==> src/rtl/icache_mem_arb.sv <==
//------------------------------------------------------------------------------
// Module   : icache_mem_arb
// Brief    : Round-robin refill arbiter from NUM_PORTS icache miss ports onto a
//            single multi-beat line-refill memory port. Define
//            ICACHE_MEM_ARB_PERF_EN to add refill/stall performance counters.
// Revision : 1.0 - initial release
//------------------------------------------------------------------------------
`default_nettype none

module icache_mem_arb #(
  parameter int NUM_PORTS  = 2,
  parameter int ADDR_WIDTH = 64,
  parameter int DATA_WIDTH = 64,
  parameter int BEATS      = 4
) (
  input  logic                            clk_i,
  input  logic                            rst_ni,
  input  logic [NUM_PORTS-1:0]            req_valid_i,
  output logic [NUM_PORTS-1:0]            req_ready_o,
  input  logic [NUM_PORTS*ADDR_WIDTH-1:0] req_addr_i,
  input  logic [NUM_PORTS-1:0]            kill_i,
  output logic [NUM_PORTS-1:0]            rsp_valid_o,
  output logic [BEATS*DATA_WIDTH-1:0]     rsp_data_o,
  output logic                            mem_req_valid_o,
  input  logic                            mem_req_ready_i,
  output logic [ADDR_WIDTH-1:0]           mem_req_addr_o,
  input  logic                            mem_rsp_valid_i,
  input  logic [DATA_WIDTH-1:0]           mem_rsp_data_i
`ifdef ICACHE_MEM_ARB_PERF_EN
  ,
  output logic [31:0]                     perf_refill_cnt_o,
  output logic [31:0]                     perf_stall_cnt_o
`endif
);

  localparam int PW          = (NUM_PORTS > 1) ? $clog2(NUM_PORTS) : 1;
  localparam int CW          = (BEATS > 1) ? $clog2(BEATS) : 1;
  localparam int LINE_W      = BEATS * DATA_WIDTH;
  localparam int OFFSET_BITS = $clog2(LINE_W / 8);
  localparam logic [ADDR_WIDTH-1:0] ALIGN_MASK = {ADDR_WIDTH{1'b1}} << OFFSET_BITS;

  typedef enum logic [1:0] {
    S_IDLE = 2'd0,
    S_REQ  = 2'd1,
    S_DATA = 2'd2,
    S_RESP = 2'd3
  } state_e;

  state_e                  state_q, state_d;
  logic [PW-1:0]           owner_q, owner_d;
  logic [PW-1:0]           rr_q, rr_d;
  logic [ADDR_WIDTH-1:0]   addr_q, addr_d;
  logic                    kill_q, kill_d;
  logic [CW-1:0]           cnt_q, cnt_d;
  logic [LINE_W-1:0]       line_q, line_d;
  logic                    mem_req_valid_q, mem_req_valid_d;
  logic                    rsp_pulse_q, rsp_pulse_d;

  logic                    grant_found;
  logic [PW-1:0]           grant_idx;
  logic [PW-1:0]           cand;

  // Scan from the port after the last owner so every requester is reached
  // within NUM_PORTS-1 refills.
  always_comb begin
    grant_found = 1'b0;
    grant_idx   = '0;
    cand        = '0;
    for (int i = 1; i <= NUM_PORTS; i++) begin
      cand = PW'((int'(rr_q) + i) % NUM_PORTS);
      if (!grant_found && req_valid_i[cand]) begin
        grant_found = 1'b1;
        grant_idx   = cand;
      end
    end
  end

  always_comb begin
    req_ready_o = '0;
    if (rst_ni && state_q == S_IDLE && grant_found) begin
      req_ready_o = NUM_PORTS'(1) << grant_idx;
    end
  end

  always_comb begin
    state_d         = state_q;
    owner_d         = owner_q;
    rr_d            = rr_q;
    addr_d          = addr_q;
    kill_d          = kill_q;
    cnt_d           = cnt_q;
    line_d          = line_q;
    mem_req_valid_d = 1'b0;
    rsp_pulse_d     = 1'b0;

    case (state_q)
      S_IDLE: begin
        if (grant_found) begin
          owner_d         = grant_idx;
          rr_d            = grant_idx;
          addr_d          = req_addr_i[grant_idx*ADDR_WIDTH +: ADDR_WIDTH] & ALIGN_MASK;
          kill_d          = kill_i[grant_idx];
          mem_req_valid_d = 1'b1;
          state_d         = S_REQ;
        end
      end
      S_REQ: begin
        if (kill_i[owner_q]) kill_d = 1'b1;
        mem_req_valid_d = 1'b1;
        if (mem_req_ready_i) begin
          mem_req_valid_d = 1'b0;
          cnt_d           = '0;
          state_d         = S_DATA;
        end
      end
      S_DATA: begin
        if (kill_i[owner_q]) kill_d = 1'b1;
        if (mem_rsp_valid_i) begin
          line_d[cnt_q*DATA_WIDTH +: DATA_WIDTH] = mem_rsp_data_i;
          cnt_d = cnt_q + CW'(1);
          if (cnt_q == CW'(BEATS - 1)) begin
            rsp_pulse_d = !kill_d;
            state_d     = S_RESP;
          end
        end
      end
      S_RESP: begin
        state_d = S_IDLE;
      end
      default: begin
        state_d = S_IDLE;
      end
    endcase
  end

  always_ff @(posedge clk_i or negedge rst_ni) begin
    if (!rst_ni) begin
      state_q         <= S_IDLE;
      owner_q         <= '0;
      rr_q            <= PW'(NUM_PORTS - 1);
      addr_q          <= '0;
      kill_q          <= 1'b0;
      cnt_q           <= '0;
      line_q          <= '0;
      mem_req_valid_q <= 1'b0;
      rsp_pulse_q     <= 1'b0;
    end else begin
      state_q         <= state_d;
      owner_q         <= owner_d;
      rr_q            <= rr_d;
      addr_q          <= addr_d;
      kill_q          <= kill_d;
      cnt_q           <= cnt_d;
      line_q          <= line_d;
      mem_req_valid_q <= mem_req_valid_d;
      rsp_pulse_q     <= rsp_pulse_d;
    end
  end

  // A kill arriving in the response cycle itself still cancels the pulse.
  always_comb begin
    rsp_valid_o = '0;
    if (state_q == S_RESP && rsp_pulse_q && !kill_i[owner_q]) begin
      rsp_valid_o = NUM_PORTS'(1) << owner_q;
    end
  end

  assign rsp_data_o      = line_q;
  assign mem_req_valid_o = mem_req_valid_q;
  assign mem_req_addr_o  = addr_q;

`ifdef ICACHE_MEM_ARB_PERF_EN
  logic [31:0] refill_cnt_q, refill_cnt_d;
  logic [31:0] stall_cnt_q, stall_cnt_d;

  always_comb begin
    refill_cnt_d = refill_cnt_q;
    stall_cnt_d  = stall_cnt_q;
    if (state_d == S_RESP && state_q != S_RESP && refill_cnt_q != 32'hFFFF_FFFF) begin
      refill_cnt_d = refill_cnt_q + 32'd1;
    end
    if ((|req_valid_i) && !(|req_ready_o) && stall_cnt_q != 32'hFFFF_FFFF) begin
      stall_cnt_d = stall_cnt_q + 32'd1;
    end
  end

  always_ff @(posedge clk_i or negedge rst_ni) begin
    if (!rst_ni) begin
      refill_cnt_q <= '0;
      stall_cnt_q  <= '0;
    end else begin
      refill_cnt_q <= refill_cnt_d;
      stall_cnt_q  <= stall_cnt_d;
    end
  end

  assign perf_refill_cnt_o = refill_cnt_q;
  assign perf_stall_cnt_o  = stall_cnt_q;
`endif

endmodule

`default_nettype wire

==> config.mk <==
export PLATFORM = ihp-sg13g2
export DESIGN_NAME = icache_mem_arb
export DESIGN_NICKNAME = d
export VERILOG_FILES = /design/src/rtl/icache_mem_arb.sv
export SDC_FILE = /design/constraint.sdc
export NUM_CORES = 1
export LEC_CHECK = 0
export ABC_AREA = 1
export ABC_CLOCK_PERIOD_IN_PS = 900
export BUFFER_PORTS_ARGS = -buffer_cell sg13g2_buf_2
export CAP_MARGIN = 30
export CORE_UTILIZATION = 46
export DETAILED_ROUTE_END_ITERATION = 10
export GPL_TIMING_DRIVEN = 1
export PLACE_DENSITY_LB_ADDON = 0.12
export SLEW_MARGIN = 10
export SYNTH_ARGS = -nofsm -noshare
export SYNTH_HDL_FRONTEND = slang
export SYNTH_SLANG_ARGS = --single-unit
==> constraint.sdc <==
create_clock -name clk_i -period 0.9 [get_ports clk_i]
set_input_delay 0.18 -clock clk_i [delete_from_list [all_inputs] [get_ports clk_i]]
set_output_delay 0.18 -clock clk_i [all_outputs]
set_load 0.05 [all_outputs]
# ---- Yosys cells after proc, flatten, opt, wreduce, memory -nomap -nowiden
# Index checks and enable logic that the tools add are counted.
dict set report word_totals {
  latchBits 0
  rom_bits 0
  mem_count 0
  mem_bits_rw 0
  elab_cells 79
  register_bits 324
}
dict set report op_classes {
  reduce_logical 16
  bitwise_logic 0
  multipliers 0
  n_mux 33
  add_sub_neg 4
  shifts 5
  n_lt_le_gt_ge 4
  n_div 0
  n_eq_ne 8
}
# cell count
set ops {}
lappend ops {{256-bit bitwise mux} 1}
lappend ops {{64-bit by 34-bit variable shift with 256-bit output (first input constant)} 1}
lappend ops {{64-bit by 34-bit indexed part select with 256-bit output} 1}
lappend ops {{128-bit by 8-bit indexed part select with 64-bit output} 1}
lappend ops {{8-bit negator with 34-bit output} 1}
lappend ops {{1-bit two-way mux} 20}
lappend ops {{2-bit two-way mux} 8}
lappend ops {{1-bit by 2-bit < comparator with 1-bit output (second input constant)} 4}
lappend ops {{2-bit != test (second input constant)} 4}
lappend ops {{2-bit case mux with 4 select lines} 1}
lappend ops {{2-bit equality test (second input constant)} 3}
lappend ops {{2-bit AND reduction} 3}
lappend ops {{1-bit logical AND} 5}
lappend ops {{2-bit case mux with 2 select lines} 1}
lappend ops {{4-bit AND reduction} 1}
lappend ops {{1-bit by 1-bit << shifter with 2-bit output (first input constant)} 2}
lappend ops {{1-bit logical NOT} 3}
lappend ops {{1-bit case mux with 3 select lines} 1}
lappend ops {{3-bit AND reduction} 1}
lappend ops {{3-bit nonzero test} 1}
lappend ops {{1-bit adder (second input constant)} 2}
lappend ops {{2-bit by 1-bit adder with 2-bit output (second input constant)} 1}
lappend ops {{2-bit by 1-bit equality test with 1-bit output (second input constant)} 1}
lappend ops {{2-bit logical NOT} 1}
lappend ops {{other kinds (2)} 2}

# ---- Logic depth before layout (Yosys ltp)
dict set report depth {
  depth_word 11
  depth_mapped 9
}

# ---- Worst setup path after synthesis
# No wires, ideal clock.
dict set report synth_timing {
  path_type {register to output}
  startpoint {register state_q[0]}
  endpoint {output req_ready_o[1]}
  t_arrival_ns 1.028
  stages_incl_launch_ff 9
  path_slack_ns -0.308
  required_ns 0.720
  cell_sequence {dfrbpq_1 > nor2_1 > o21ai_1 > buf_4 > nor2_2 > buf_8 > buf_8 > inv_1 > nor2_1}
}
dict set report synth_between {
  elab_chain_cells 4
}
# item line_no
set synth_rtl {}
lappend synth_rtl {{start, declared} 49} ;# state_e state_q, state_d;
lappend synth_rtl {{start signal, assigned} 148} ;# state_q <= state_d;
lappend synth_rtl {{2-bit logical NOT} 80} ;# if (rst_ni && state_q == S_IDLE && grant_found) begin
lappend synth_rtl {{1-bit logical AND (2 in a row)} 80}
lappend synth_rtl {{2-bit two-way mux} 80}
lappend synth_rtl {{end, declared} 19} ;# output logic [NUM_PORTS-1:0] req_ready_o,
# No other way between the ends.

# ---- Worst setup path in the final report
dict set report layout_timing {
  startpoint {register rr_q}
  endpoint {output req_ready_o[0]}
}
dict set report layout_between {
  elab_chain_cells 9
}
# item line_no
set layout_rtl {}
lappend layout_rtl {{start, declared} 51} ;# logic [PW-1:0] rr_q, rr_d;
lappend layout_rtl {{start signal, assigned} 140} ;# rr_q <= PW'(NUM_PORTS - 1);
lappend layout_rtl {{start signal, assigned} 150} ;# rr_q <= rr_d;
lappend layout_rtl {{1-bit adder} 70} ;# cand = PW'((int'(rr_q) + i) % NUM_PORTS);
lappend layout_rtl {{1-bit two-way mux (implied by the code) (2 in a row)} 71} ;# if (!grant_found && req_valid_i[cand]) begin
lappend layout_rtl {{1-bit two-way mux} 71}
lappend layout_rtl {{1-bit logical NOT} 71}
lappend layout_rtl {{1-bit logical AND} 71}
lappend layout_rtl {{1-bit two-way mux} 71}
lappend layout_rtl {{1-bit by 1-bit << shifter with 2-bit output / 1-bit logical AND (equally long branches)} {81, 80}}
lappend layout_rtl {{2-bit two-way mux *} 80}
# Mark *: on every way between the ends. The rest lies on a longest branch, timed or not. The select of a mux whose other input is x is not followed.

==> results.json <==
{
  "worstSetupEndpointType": "output port",
  "seq_area_um2": 15880,
  "drive_gt1_share_pct": 46.20,
  "timing.final.crit_share_pct": 140.1,
  "hold_viol": 0,
  "grt_pass1_wl_um": 94430,
  "clk_path_buf_depth": 3,
  "ys_seq_elements": 324,
  "instances_no_fill": 2067,
  "area_delta_synth_final_pct": 45.43,
  "power_mw": 67.79,
  "drc": 0,
  "io_pins": 525,
  "setup_viol": 323,
  "max_freq_mhz": 793.1,
  "multi_input_area_um2": 7147,
  "rsz0062_at_grt": "yes",
  "synth_top_area_cell": "dfrbpq_1",
  "cts.sinks": 324,
  "die_height_um": 267.8,
  "n_fill_cell": 2485,
  "wl_um": 64240,
  "gp_congestion": 0.6022,
  "powerDensity_nw_per_um2": 1869,
  "period_needed_ns": 1.261,
  "fin_nets": 2261,
  "crit-reg2reg-launch": "state_q[0]",
  "cts_tree": "built",
  "grt_usage_pct": 11.39,
  "dpl.cell_count": 1965,
  "overflow": 0,
  "synth_top_area_share_pct": 63.65,
  "hp-start": "req_addr_i[56]",
  "wl_metal2_um": 33780,
  "vias_per_cell": 5.605,
  "p_leak_nw": 1450,
  "synth_area_leaders": "dfrbpq_1, nand2_1, o21ai_1",
  "ys_seq_area_share_pct": 63.65,
  "syn_area_um2": 24940,
  "finalSetupTns_ns": -52.48,
  "cap_violations": 0,
  "dp_hpwl_um": 50730,
  "violations": "setup timing",
  "whs_ns": 0.03993,
  "route.metal4.wl_um": 1403,
  "syn-instance-count": 1295,
  "numCtsBuffers": 50,
  "max_slew_margin_pct": 90.33,
  "layout_common_cells": "buf_2, dfrbpq_1, nand2_1",
  "initial_core_util_pct": 46.55,
  "cp_max_fo": 3,
  "worst_pin_slew_ns": 0.2425,
  "clock_latency_ns": 0.32,
  "clkTransAtPathRegs_ns": 0.03,
  "crit_required_ns": 0.72,
  "synthDistinctLibCells": 19,
  "critPathKind": "reg2out",
  "htreeDepth": 3,
  "n_antenna_cell": 0,
  "crit_start": "rr_q",
  "rows": 61,
  "crit_arrival_ns": 1.08,
  "first_global_vias": 12213,
  "outcome": "complete, but fails checks",
  "cts-root-buf": "buf_8",
  "peakVddDrop_mv": 50.32,
  "syn_area_per_cell_um2": 19.26,
  "drv_slew": 0,
  "wl_metal3_um": 29060,
  "antenna_found_initial": 0,
  "taps": 0,
  "worst_slack_ns": -0.3609,
  "hp-class": "in2reg",
  "dieArea_um2": 71730,
  "post-route-util_pct": 67.69,
  "cp-start-kind": "register",
  "vias": 11586,
  "grt_max_degree": 9,
  "layout_commonest_cell": "buf_2",
  "ys_warn_count": 1,
  "skew_ns": 0.005501,
  "numPortBuffers": 509,
  "first_iter_violations": 495,
  "detail-route-antenna-nets": 0,
  "avgRoutedWirePerCell_um": 31.08,
  "die_w_um": 267.8,
  "drv_fanout": 0,
  "core_region_area_um2": 53570,
  "dr.pass1.iters": 4
}
-- report_power, final --
| part | switching [mW] | total, mW | internal, mW |
|---|---|---|---|
| Combinational | 16.3 | 24.3 | 8.03 |
| Sequential | 2.43 | 30.7 | 28.2 |
| Clock | 4.32 | 12.8 | 8.44 |
| Total | 23.1 | 67.8 | 44.7 |
-- through the flow --
stage / worst slack (ns) / cell area [um2]
floorplan: -0.1198 / 25100
global placement: -0.2653 / 31420
detailed placement: -0.2848 / 31430
CTS: -0.3828 / 35840
global route: -0.4878 / 36260
finish: -0.3609 / 36260
-- state kept, by name (all words and copies together), names as in the netlist --
| name | flops |
|---|---|
| rsp_data_o | 256 |
| rr_q | 1 |
| mem_req_valid_o | 1 |
| mem_req_addr_o | 59 |
| rsp_pulse_q | 1 |
| cnt_q | 2 |
| kill_q | 1 |
| owner_q | 1 |
| state_q | 2 |
-- logic make-up after synthesis --
family          count (synthesis)  share of synthesized area, %
compound gates                262                         10.62
buf+inv                       166                         8.535
flops                         324                         63.65
other cells                     1                       0.02911
simple gates                  542                         17.16
-- synthesized netlist by cell type --
library cell / n
buf_1: 13
dfrbpq_1: 324
nand2_2: 2
nand2_1: 328
o21ai_1: 132
inv_1: 80
nor2b_1: 1
nor2_1: 86
a21oi_1: 80
nor2_2: 55
buf_8: 33
buf_16: 8
a21oi_2: 50
nand4_1: 5
nand3_1: 64
tielo: 1
buf_4: 30
inv_4: 2
and2_1: 1
-- per-layer routing --
metal | GRT usage (%) | vias up | part of all wire (%)
Metal4 | 0.1080 | 0 | 2.2
Metal5 | 0 | - | 0
Metal1 | - | 5989 | -
Metal2 | 27.77 | 5410 | 53
Metal3 | 18.61 | 187 | 45
-- critical path: stages, from the launching register on --
cell and delay (ns):
dfrbpq_1 0.17, inv_1 0.05, nand2_1 0.08, nand2_2 0.06, inv_1 0.04, nor2_2 0.08, buf_8 0.10, inv_8 0.02
nor2_2 0.06, buf_8 0.10
-- area by class of cell --
cell class / count / area share (%)
multi-input combinational: 804 / 19.71
tie: 5 / 0.1001
sequential: 324 / 43.78
clock inverter: 1 / 0.03002
inverter: 82 / 1.336
timing repair buffer: 794 / 28.45
clock buffer: 57 / 6.590
-- worst paths after layout --
| path | end | slack, ns | depth (start not counted) |
|---|---|---|---|
| worst min-delay path | mem_req_addr_o[56] | 0.04 | 3 |
| worst max-delay path | req_ready_o[0] | -0.36 | 9 |
| worst min register to register | rsp_data_o[89] | 0.28 | 2 |
| max in group asynchronous | rsp_data_o[178] | 0.23 | 4 |
| min in group asynchronous | owner_q | 0.28 | 2 |
| worst max register to register | rsp_data_o[65] | -0.22 | 10 |
-- timing repair --
| action | 4_1_cts | 5_1_grt |
|---|---|---|
| resized for setup | 172 | 59 |
| cloned | 0 | 0 |
| endpoints found under the setup margin | 346 | 554 |
| hold endpoints to repair | 0 | 3 |
| setup buffers | 44 | 7 |
| hold buffers | 0 | 3 |
| pin swaps | 14 | 8 |
No activity file was read; power rests on OpenSTA's default activity.
